<file path="config.mk">
export PLATFORM = ihp-sg13g2
export DESIGN_NAME = pla_9sym_vecgen_flat
export DESIGN_NICKNAME = d
export VERILOG_FILES = /design/src/rtl/pla_9sym_vecgen_if.sv /design/src/rtl/pla_9sym_vecgen.sv /design/src/flat_wrapper.sv
export SDC_FILE = /design/constraint.sdc
export NUM_CORES = 1
export LEC_CHECK = 0
export BUFFER_PORTS_ARGS = -buffer_cell sg13g2_buf_2
export CORE_AREA = 18 18 130 133
export CTS_CLUSTER_SIZE = 5
export DETAILED_ROUTE_END_ITERATION = 8
export DIE_AREA = 0 0 148 151
export MAX_ROUTING_LAYER = Metal4
export SETUP_SLACK_MARGIN = 0.05
export SYNTH_ARGS = -nofsm -noshare
export SYNTH_HDL_FRONTEND = slang
export SYNTH_SLANG_ARGS = --single-unit
</file>
<file path="constraint.sdc">
create_clock -name clk -period 2.77 [get_ports clk]
set_input_delay 0.4155 -clock clk [delete_from_list [all_inputs] [get_ports clk]]
set_output_delay 0.4155 -clock clk [all_outputs]
set_load 0.02 [all_outputs]
</file>
<file path="src/rtl/pla_9sym_vecgen_if.sv">
// Valid/ready stream that carries the matching 9-bit vectors out of the
// generator, plus the out_last flag that marks the final vector of a run.
interface pla_9sym_vecgen_if;
  logic       out_valid;
  logic       out_ready;
  logic [8:0] out_vec;
  logic       out_last;

  modport master (output out_valid, out_vec, out_last, input  out_ready);
  modport slave  (input  out_valid, out_vec, out_last, output out_ready);
endinterface

</file>
<file path="src/rtl/pla_9sym_vecgen.sv">
// Enumerates, in ascending order, every 9-bit vector whose 9sym output
// (popcount in [LO_W, HI_W]) equals the requested target value.
module pla_9sym_vecgen #(
  parameter int unsigned LO_W = 3,
  parameter int unsigned HI_W = 6
) (
  input  logic                      clk,
  input  logic                      rst_n,
  input  logic                      start,
  input  logic                      target,
  input  logic                      abort,
  pla_9sym_vecgen_if.master         stream,
  output logic                      busy,
  output logic                      done,
  output logic [9:0]                count
);

  typedef enum logic [1:0] {IDLE, SCAN, EMIT, DONE} state_e;

  function automatic int unsigned pop9(input logic [8:0] v);
    int unsigned n = 0;
    for (int i = 0; i < 9; i++) n += int'(v[i]);
    return n;
  endfunction

  function automatic logic in_band(input logic [8:0] v);
    int unsigned p = pop9(v);
    return (p >= LO_W) && (p <= HI_W);
  endfunction

  // Highest matching vector for each target; the EMIT of this vector ends the run.
  function automatic logic [8:0] last_match(input logic tgt);
    logic [8:0] r = '0;
    for (int v = 0; v < 512; v++)
      if (in_band(9'(v)) == tgt) r = 9'(v);
    return r;
  endfunction

  localparam logic [8:0] LAST_T1 = last_match(1'b1);
  localparam logic [8:0] LAST_T0 = last_match(1'b0);

  state_e     state_q, state_d;
  logic [8:0] cand_q;
  logic       target_q;
  logic [8:0] vec_q;
  logic       last_q;
  logic [9:0] count_q;

  logic match;
  logic is_last;
  logic handshake;

  assign match     = (in_band(cand_q) == target_q);
  assign is_last   = (cand_q == (target_q ? LAST_T1 : LAST_T0));
  assign handshake = (state_q == EMIT) && stream.out_ready;

  // NOTE: every always_comb output gets a default before the case so no
  // path leaves it unassigned -- that is what keeps latches from being inferred.
  always_comb begin
    state_d = state_q;
    unique case (state_q)
      IDLE: if (start) state_d = SCAN;
      SCAN: begin
        if (abort)                  state_d = IDLE;
        else if (match)             state_d = EMIT;
        else if (cand_q == 9'h1FF)  state_d = DONE;
      end
      EMIT: begin
        if (abort)          state_d = IDLE;
        else if (handshake) state_d = last_q ? DONE : SCAN;
      end
      DONE:    state_d = IDLE;
      default: state_d = IDLE;
    endcase
  end

  // NOTE: sequential state uses non-blocking assignments only, so every
  // register samples pre-edge values and simulation matches the flops.
  always_ff @(posedge clk or negedge rst_n) begin
    if (!rst_n) begin
      state_q  <= IDLE;
      cand_q   <= '0;
      target_q <= 1'b0;
      vec_q    <= '0;
      last_q   <= 1'b0;
      count_q  <= '0;
    end else begin
      state_q <= state_d;
      unique case (state_q)
        IDLE: begin
          if (start) begin
            target_q <= target;
            cand_q   <= '0;
            count_q  <= '0;
          end
        end
        SCAN: begin
          if (!abort) begin
            if (match) begin
              vec_q  <= cand_q;
              last_q <= is_last;
            end else if (cand_q != 9'h1FF) begin
              cand_q <= cand_q + 9'd1;
            end
          end
        end
        EMIT: begin
          // The last vector is the highest match, so cand never wraps here.
          if (!abort && handshake) begin
            count_q <= count_q + 10'd1;
            if (!last_q) cand_q <= cand_q + 9'd1;
          end
        end
        default: ;
      endcase
    end
  end

  assign stream.out_valid = (state_q == EMIT);
  assign stream.out_vec   = vec_q;
  assign stream.out_last  = last_q;
  assign busy             = (state_q == SCAN) || (state_q == EMIT);
  assign done             = (state_q == DONE);
  assign count            = count_q;

endmodule

</file>
<file path="src/flat_wrapper.sv">
// flat-port wrapper written by rule: the top's interface ports become plain ports
module pla_9sym_vecgen_flat 
#(
  parameter int unsigned LO_W = 3,
  parameter int unsigned HI_W = 6
)
  (clk, rst_n, start, target, abort, busy, done, count, stream_out_valid, stream_out_vec, stream_out_last, stream_out_ready);
  pla_9sym_vecgen_if stream_i ();
  input  logic clk;
  input  logic rst_n;
  input  logic start;
  input  logic target;
  input  logic abort;
  output logic busy;
  output logic done;
  output logic [9:0] count;
  output wire logic [$bits(stream_i.out_valid)-1:0] stream_out_valid;
  output wire logic [$bits(stream_i.out_vec)-1:0] stream_out_vec;
  output wire logic [$bits(stream_i.out_last)-1:0] stream_out_last;
  input wire logic [$bits(stream_i.out_ready)-1:0] stream_out_ready;
  assign stream_out_valid = stream_i.out_valid;
  assign stream_out_vec = stream_i.out_vec;
  assign stream_out_last = stream_i.out_last;
  assign stream_i.out_ready = stream_out_ready;
  pla_9sym_vecgen #(.LO_W(LO_W), .HI_W(HI_W)) u_core (.clk(clk), .rst_n(rst_n), .start(start), .target(target), .abort(abort), .stream(stream_i), .busy(busy), .done(done), .count(count));
endmodule
</file>
# After elaboration in Yosys (flattened, before gate mapping)
# Cells that the tools add are included.
# word_totals
regBits	32
output_inout_bits	23
elab_cells	66
# classes
add_sub_neg	10
magnitude_cmp	2
eq_ne	15
n_mux	19
bitwise	1
n_reduce_logical	13
# ops
cell	n
32-bit by 1-bit adder with 32-bit output	7
9-bit two-way mux	6
32-bit by 2-bit >= comparator with 1-bit output, second input constant	1
32-bit by 3-bit less-or-equal comparator with 1-bit output, second input constant	1
9-bit case mux with 3 select lines	1
10-bit two-way mux	2
10-bit case mux with 2 select lines	1
2-bit two-way mux	7
10-bit by 1-bit adder with 10-bit output, second input constant	1
9-bit by 1-bit adder with 9-bit output, second input constant	1
9-bit == test	1
9-bit == test, second input constant	1
9-bit != test, second input constant	1
3-bit AND reduction	3
2-bit != test, second input constant	4
2-bit case mux with 4 select lines	1
7-bit AND reduction	1
2-bit == test, second input constant	2
2-bit by 1-bit != test with 1-bit output, second input constant	2
4-bit by 2-bit != test with 1-bit output, second input constant	1
1-bit logical AND	3
3-bit two-way mux	1
3-bit by 2-bit != test with 1-bit output, second input constant	1
3-bit nonzero test	1
other kinds (9)	9

# Longest topological paths before layout
# Gate-level depths: netlist (run 1).
# logic_depth
ltp_word	14
mapped_depth	13

# Worst setup path after synthesis (run 1)
# OpenSTA, ideal clock, no wires.
# synth_path
path_kind	register to register
start	register u_core.cand_q[4]
end	register u_core.cand_q[0]
setup_time_ns	0.122
t_arrival_ns	1.792
t_required_ns	2.648
slack_ns	0.856
path_stages_with_launch	11
synth_period_minus_slack_ns	1.914
cell_sequence	dfrbpq_1 > xnor2_1 > a221oi_1 > or3_1 > a21o_1 > or4_1 > nand3_1 > xnor2_1 > mux2_2 > a21oi_2 > mux2_1
# synth_between
elab_chain_cells	10
word_cells_on_any_way	13
# synth_rtl
item	line	rtl
start: declaration	pla_9sym_vecgen.sv:43	logic [8:0] cand_q;
start signal: assignment	pla_9sym_vecgen.sv:103	cand_q <= cand_q + 9'd1;
start signal: assignment	pla_9sym_vecgen.sv:111	if (!last_q) cand_q <= cand_q + 9'd1;
32-bit by 1-bit adder with 32-bit output (5 in a row)	pla_9sym_vecgen.sv:22	for (int i = 0; i < 9; i++) n += int'(v[i]);
32-bit by 2-bit >= comparator with 1-bit output / 32-bit by 3-bit less-or-equal comparator with 1-bit output (equally long branches)	pla_9sym_vecgen.sv:28	return (p >= LO_W) && (p <= HI_W);
1-bit logical AND	pla_9sym_vecgen.sv:28	
1-bit == test	pla_9sym_vecgen.sv:53	assign match = (in_band(cand_q) == target_q);
2-bit != test (no line)	n/a	
7-bit AND reduction (no line) (*)	n/a	
# Every way passes the cells marked *; elsewhere a longest branch is shown, timed or not.
# A chain may end at the register's enable or synchronous reset.

# Final worst setup path (run 1)
# layout_path
start	register u_core.cand_q[7]
end	register u_core.vec_q[1] (netlist: u_core.stream.out_vec[1])
# layout_between
elab_chain_cells	6
word_cells_on_any_way	7
# layout_rtl
item	line	rtl
32-bit by 1-bit adder with 32-bit output (*) (2 in a row)	pla_9sym_vecgen.sv:22	
32-bit by 2-bit >= comparator with 1-bit output / 32-bit by 3-bit less-or-equal comparator with 1-bit output (equally long branches)	pla_9sym_vecgen.sv:28	
1-bit logical AND (*)	pla_9sym_vecgen.sv:28	
1-bit == test (*)	pla_9sym_vecgen.sv:53	
3-bit AND reduction (no line) (*)	n/a	
end signal: assignment	pla_9sym_vecgen.sv:100	vec_q <= cand_q;
end: declaration	pla_9sym_vecgen.sv:45	logic [8:0] vec_q;
# Marks and branches as above.

==> key figures, run 1 <==
Place
  – Port Buffer Count: 28
  – Hpwl dp: 6.12 mm
  – Post-Place Setup Slack: 386 ps
  – Post-placement cell count: 303
  – Placer congestion estimate: 0.620
  – Post-Place Cell Area: 4280 µm²

Route
  – DR iter-0 viols: 132
  – Top Layer Used: Metal4
  – Initial DRT Pass Iterations: 4
  – Metal3 wire length: 3.73 mm
  – Via count: 2,034
  – Wl on Metal2: 3.88 mm
  – Vias per cell: 6.52
  – Routed Wire Length: 7.83 mm
  – WL/cell: 25.1 µm
  – Metal4 WL post-DR: 222 µm
  – Post-DRT Antenna Nets: 0
  – Drt drc: 0

Hold path
  – Min-Delay Path Class: flip-flop to flip-flop
  – Min-delay src: u_core.stream.out_vec[4]

Worst setup path
  – CP Capture Type: flip-flop
  – Peak fanout along the critical path: 8
  – CP Cell Sequence: buf_1, inv_1, a221oi_1, or3_1, a21o_1, or4_1, nand3_1, xnor2_1, xnor2_1, nand2_1, buf_1, mux2_1
  – Worst path slowest cell: xnor2_1
  – Worst Path Required: 2880 ps
  – Critical Path Source Type: flip-flop
  – Worst setup path class: flip-flop to flip-flop
  – CP startpoint: u_core.cand_q[7]
  – Max incr delay on CP: 300 ps
  – Worst r2r src: u_core.cand_q[7]
  – Arrival @ worst endpoint: 2520 ps

Global route
  – Global-route wire length before repair: 12.7 mm
  – Initial antenna violation count: 0
  – GRT overflow: 0
  – Vias in the first global route: 2,121
  – Pin count of the biggest net entering global routing: 9
  – GRT Total Usage: 7.09%

Timing
  – Fmax: 0.414 GHz
  – Worst-Margin Slew: 339 ps
  – Setup TNS Final: 0 ps
  – Worst clock skew: 4.90 ps
  – Slew headroom: 86.5%
  – Period minus WS final: 2420 ps
  – Worst setup margin: 355 ps
  – Crit share post-route: 87.2%
  – Endpoints failing hold: 0
  – Setup violators final: 0
  – Final slew viol count: 0
  – RSZ-0062 raised after global routing: false
  – Max-fanout violation count: 0

Floorplan
  – Tap cell count: 0
  – Core Rows: 30
  – Area of the core: 12,600 µm²
  – Top Ports: 29
  – Die ar.: 22,300 µm²
  – Die Y: 151 µm
  – Die width: 148 µm
  – Starting density of the core: 32.9%

Clock tree
  – # hold bufs at CTS: 0
  – Worst skew pair latency: 230 ps
  – Post-CTS Setup Inserts: 0
  – Clock slew at reported path FFs: 40 ps
  – CTS Buf Count: 9
  – H-tree depth: 3
  – Root buf cell: buf_4
  – CTS tree: built
  – Sink Count: 32
  – CTS resizes: 0
  – Clock tree buffer depth: 2

Synthesis
  – Synth Net Count: 273
  – Post-synth top area cell: dfrbpq_1
  – Yosys reg bits: 32
  – Ranking of synthesized cells by area: dfrbpq_1 38%, nor2_1 5.8%, mux2_1 5.2%, a21o_1 4.9%, buf_8 4.5%
  – Cell Area, Synth: 4150 µm²
  – Mapped Cells: 267
  – Post-synthesis compound-gate area fraction: 14.5%
  – Average size of a mapped cell: 15.6 µm²
  – Simple-Gate Fraction of Synth Area: 25.5%
  – Largest family of logic cells by synthesized area: simple AND/OR/NAND/NOR gates
  – Post-synthesis mux area share: 7.65%
  – Cell variety after synth: 35
  – Top_reg_cell synth: dfrbpq_1
  – Xor and xnor area share after synthesis: 5.24%
  – Post-synth top area share: 37.7%
  – Syn. warnings: 1
  – Seq/Total Area, Yosys: 37.7%

Finish
  – Syn-to-layout area delta: 6.16%
  – Commonest non-fill, non-tap cell in the layout: nor2_1
  – Fin nets: 320
  – Non-Filler Instances: 312
  – Most frequent cells in the layout: 33 x nor2_1, 32 x dfrbpq_1, 30 x buf_2
  – Post-route cell area: 4410 µm²
  – Layout fillers: 840
  – Share of cells above drive strength 1: 17.0%
  – Diodes inserted: 0

Outcome
  – Status: completed

Power and ir drop
  – Leak pwr: 527 nW
  – Pwr dens: 372 nW/µm²
  – Max VDD drop: 0.00458 V
  – Power Total: 1.64 mW

Job
  – Max-cap violations: 0
[final cells by class]
type	count	area, µm²	area share (%)
Timing Repair Buffer	51	425	9.63
Multi-Input combinational cell	204	2200	49.9
Inverter	16	87.1	1.98
Sequential cell	32	1570	35.6
Clock buffer	9	131	2.96
[power breakdown]
group	switching, mW	internal, mW
clock	0.108	0.118
sequential	0.0587	0.748
combinational	0.356	0.252
[through the flow]
step	utilization [%]	hold slack, ps
floorplan	-	319
global placement	33.9	309
detailed placement	33.9	311
CTS	34.9	321
global route	34.9	325
finish	34.9	316
[logic make-up (layout without fill, tap and decap cells)]
family / after synthesis / after routing
xor gates and xnor gates: 15 / 15
AOI/OAI and AO/OA: 56 / 56
buffers and inverters: 31 / 76
DFF: 32 / 32
and+or+nand+nor: 116 / 116
muxes: 17 / 17
[cell usage after synthesis, drive strengths merged, types with 5 or more instances]
| cell type | number |
|---|---|
| a221oi | 5 |
| and2 | 6 |
| nor3 | 12 |
| inv | 16 |
| a21o | 16 |
| buf | 15 |
| a21oi | 18 |
| nor4 | 8 |
| mux2 | 17 |
| nand2 | 20 |
| xnor2 | 11 |
| nor2 | 36 |
| nand3 | 9 |
| dfrbpq | 32 |
| o21ai | 17 |
[sequential cells by signal, summed over array words and instances, names as in the netlist]
| name | cells |
|---|---|
| u_core.count | 10 |
| u_core.stream.out_vec | 9 |
| u_core.cand_q | 9 |
| u_core.target_q | 1 |
| u_core.stream.out_last | 1 |
| u_core.state_q | 2 |
[final timing paths]
kind	depth (start not counted)	to	slack (ps)
worst min register to register	1	u_core.stream.out_vec[4]	320
max in group asynchronous	4	u_core.count[9]	1780
worst min-delay path	1	u_core.stream.out_vec[4]	320
worst max-delay path	12	u_core.stream.out_vec[1]	350
min in group asynchronous	1	u_core.count[1]	400
worst max register to register	12	u_core.stream.out_vec[1]	350
[layer usage]
metal	global-route usage (%)	up-vias
Metal5	-	-
Metal4	0.0213	0
Metal3	8.87	52
Metal2	11.8	940
Metal1	-	1042
[worst max-delay path, delay by kind of cell, from the launching register on]
| kind | cells | cell delay [ps] |
|---|---|---|
| buf+inv | 3 | 540 |
| flops | 1 | 280 |
| simple gates | 4 | 500 |
| xor+xnor | 2 | 460 |
| compound gates | 2 | 350 |
| mux | 1 | 180 |
No activity file was read; power rests on OpenSTA's default activity.
==> inputs of run 2 (changes only) <==
--- a/config.mk
+++ b/config.mk
@@ -10,7 +10,9 @@
 export CTS_CLUSTER_SIZE = 5
 export DETAILED_ROUTE_END_ITERATION = 8
 export DIE_AREA = 0 0 148 151
+export HOLD_SLACK_MARGIN = 0.06
 export MAX_ROUTING_LAYER = Metal4
+export RECOVER_POWER = 25
 export SETUP_SLACK_MARGIN = 0.05
 export SYNTH_ARGS = -nofsm -noshare
 export SYNTH_HDL_FRONTEND = slang
==> constraint.sdc (replaced) <==
create_clock -name clk -period 2.77 [get_ports clk]
set_input_delay 0.4155 -clock clk [delete_from_list [all_inputs] [get_ports clk]]
set_output_delay 0.4155 -clock clk [all_outputs]
set_load 0.01 [all_outputs]
==> key figures, run 2 (synthesis results as in run 1) <==
Worst setup path
  – CP startpoint: u_core.cand_q[7]
  – Worst setup path class: flip-flop to flip-flop
  – Arrival @ worst endpoint: 2540 ps (+20 ps)
  – Worst r2r src: u_core.cand_q[7]
  – Peak fanout along the critical path: 8 (unchanged)
  – Worst Path Required: 2880 ps (about the same)
  – Critical Path Source Type: flip-flop
  – CP Capture Type: flip-flop

Timing
  – Crit share post-route: 87.6% (+0.41 points)
  – Worst-Margin Slew: 323 ps (-16.0 ps)
  – Slew headroom: 87.1% (+0.64 points)
  – Endpoints failing hold: 0 (unchanged)
  – Setup violators final: 0 (unchanged)
  – Final slew viol count: 0 (unchanged)
  – Fmax: 0.412 GHz (-0.47%)
  – Setup TNS Final: 0 ps (unchanged)
  – Max-fanout violation count: 0 (unchanged)
  – Period minus WS final: 2430 ps (+11.3 ps)
  – RSZ-0062 raised after global routing: false
  – Worst clock skew: 4.94 ps (+0.0351 ps)
  – Worst setup margin: 344 ps (-11.3 ps)

Power and ir drop
  – Power Total: 1.62 mW (-1.3%)
  – Max VDD drop: 0.00447 V (-2.5%)
  – Leak pwr: 527 nW (about the same)
  – Pwr dens: 368 nW/µm² (-1.2%)

Global route
  – Global-route wire length before repair: 12.7 mm (unchanged)
  – GRT overflow: 0 (unchanged)
  – Pin count of the biggest net entering global routing: 9 (unchanged)
  – GRT Total Usage: 7.09% (unchanged)
  – Vias in the first global route: 2,121 (unchanged)
  – Initial antenna violation count: 0 (unchanged)

Finish
  – Most frequent cells in the layout: 33 x nor2_1, 32 x dfrbpq_1, 28 x buf_2
  – Non-Filler Instances: 312 (unchanged)
  – Share of cells above drive strength 1: 16.3% (-0.64 points)
  – Seq. cell area: 1570 µm² (unchanged)
  – Fin nets: 320 (unchanged)
  – Commonest non-fill, non-tap cell in the layout: nor2_1
  – Syn-to-layout area delta: 6.07% (about the same)
  – Largest register FFs: 10 (unchanged)
  – Diodes inserted: 0 (unchanged)
  – Layout fillers: 841 (+0.12%)
  – Area of the multi-input gates: 2200 µm² (unchanged)

Hold path
  – Min-delay src: u_core.stream.out_vec[4]
  – Min-Delay Path Class: flip-flop to flip-flop

Clock tree
  – Clock tree buffer depth: 2 (unchanged)
  – CTS tree: built
  – Worst skew pair latency: 230 ps (about the same)
  – Clock slew at reported path FFs: 40 ps (about the same)
  – Sink Count: 32 (unchanged)
  – H-tree depth: 3 (unchanged)
  – CTS resizes: 0 (unchanged)
  – Post-CTS Setup Inserts: 0 (unchanged)
  – # hold bufs at CTS: 0 (unchanged)
  – Root buf cell: buf_4
  – CTS Buf Count: 9 (unchanged)

Route
  – Post-DRT Antenna Nets: 0 (unchanged)
  – Routed Wire Length: 7.83 mm (about the same)
  – Vias per cell: 6.49 (-0.39%)
  – Initial DRT Pass Iterations: 4 (unchanged)
  – DR iter-0 viols: 132 (unchanged)
  – WL/cell: 25.1 µm (about the same)
  – Drt drc: 0 (unchanged)
  – Via count: 2,026 (-0.39%)

Floorplan
  – Die width: 148 µm (unchanged)
  – Top Ports: 29 (unchanged)
  – Die Y: 151 µm (unchanged)
  – Die ar.: 22,300 µm² (unchanged)
  – Tap cell count: 0 (unchanged)
  – Core Rows: 30 (unchanged)
  – Area of the core: 12,600 µm² (unchanged)
  – Starting density of the core: 32.9% (unchanged)

Place
  – Post-Place Setup Slack: 386 ps (unchanged)
  – Post-placement cell count: 303 (unchanged)
  – Placer congestion estimate: 0.620 (unchanged)
  – Port Buffer Count: 28 (unchanged)
  – Hpwl dp: 6.12 mm (unchanged)

Outcome
  – Status: completed

Job
  – Max-cap violations: 0 (unchanged)
==> run 2: cell types whose count changed in the layout (fill, tap and decap cells not counted) <==
| cell | before | now |
|---|---|---|
| buf_2 | 30 | 28 |
| buf_1 | 21 | 23 |
==> run 2: worst paths after layout <==
kind / end / slack [ps] / depth (start not counted)
worst max register to register: u_core.stream.out_vec[1] / 340 / 12
min in group asynchronous: u_core.count[1] / 440 / 1
worst max-delay path: u_core.stream.out_vec[1] / 340 / 12
worst min register to register: u_core.stream.out_vec[4] / 320 / 1
max in group asynchronous: u_core.count[9] / 1730 / 4
worst min-delay path: u_core.stream.out_vec[4] / 320 / 1
==> run 2: worst max-delay path, cell delays in order (launching register included) <==
cell and delay [ps]:
dfrbpq_1 280, buf_1 210, inv_1 110, a221oi_1 200, or3_1 130, a21o_1 150, or4_1 110, nand3_1 110
xnor2_1 300, xnor2_1 160, nand2_1 150, buf_1 220, mux2_1 180
==> run 2: layout make-up <==
type	instances	share of cell area, %
timing repair buffer	51	9.56
clock buffer	9	2.97
inverter	16	1.98
multi-input combinational	204	49.9
sequential	32	35.6
==> run 2: metal layers <==
| layer | track usage, % | routed length (µm) | vias up |
|---|---|---|---|
| Metal1 | - | - | 1041 |
| Metal5 | - | 0 | - |
| Metal4 | 0.0213 | 273 | 0 |
| Metal3 | 8.87 | 3730 | 49 |
| Metal2 | 11.8 | 3820 | 936 |
==> run 2: metrics by stage <==
stage	hold WS, ps	instance area [µm²]	util (%)
finish	316	4410	34.9
global placement	309	4280	33.9
global route	328	4410	34.9
detailed placement	311	4280	33.9
CTS	321	4410	34.9
floorplan	319	4150	-
==> run 2: where the power goes <==
part           internal, mW  total, mW  switching, mW
registers             0.747      0.806         0.0590
clock network         0.118      0.228          0.109
logic                 0.251      0.585          0.334
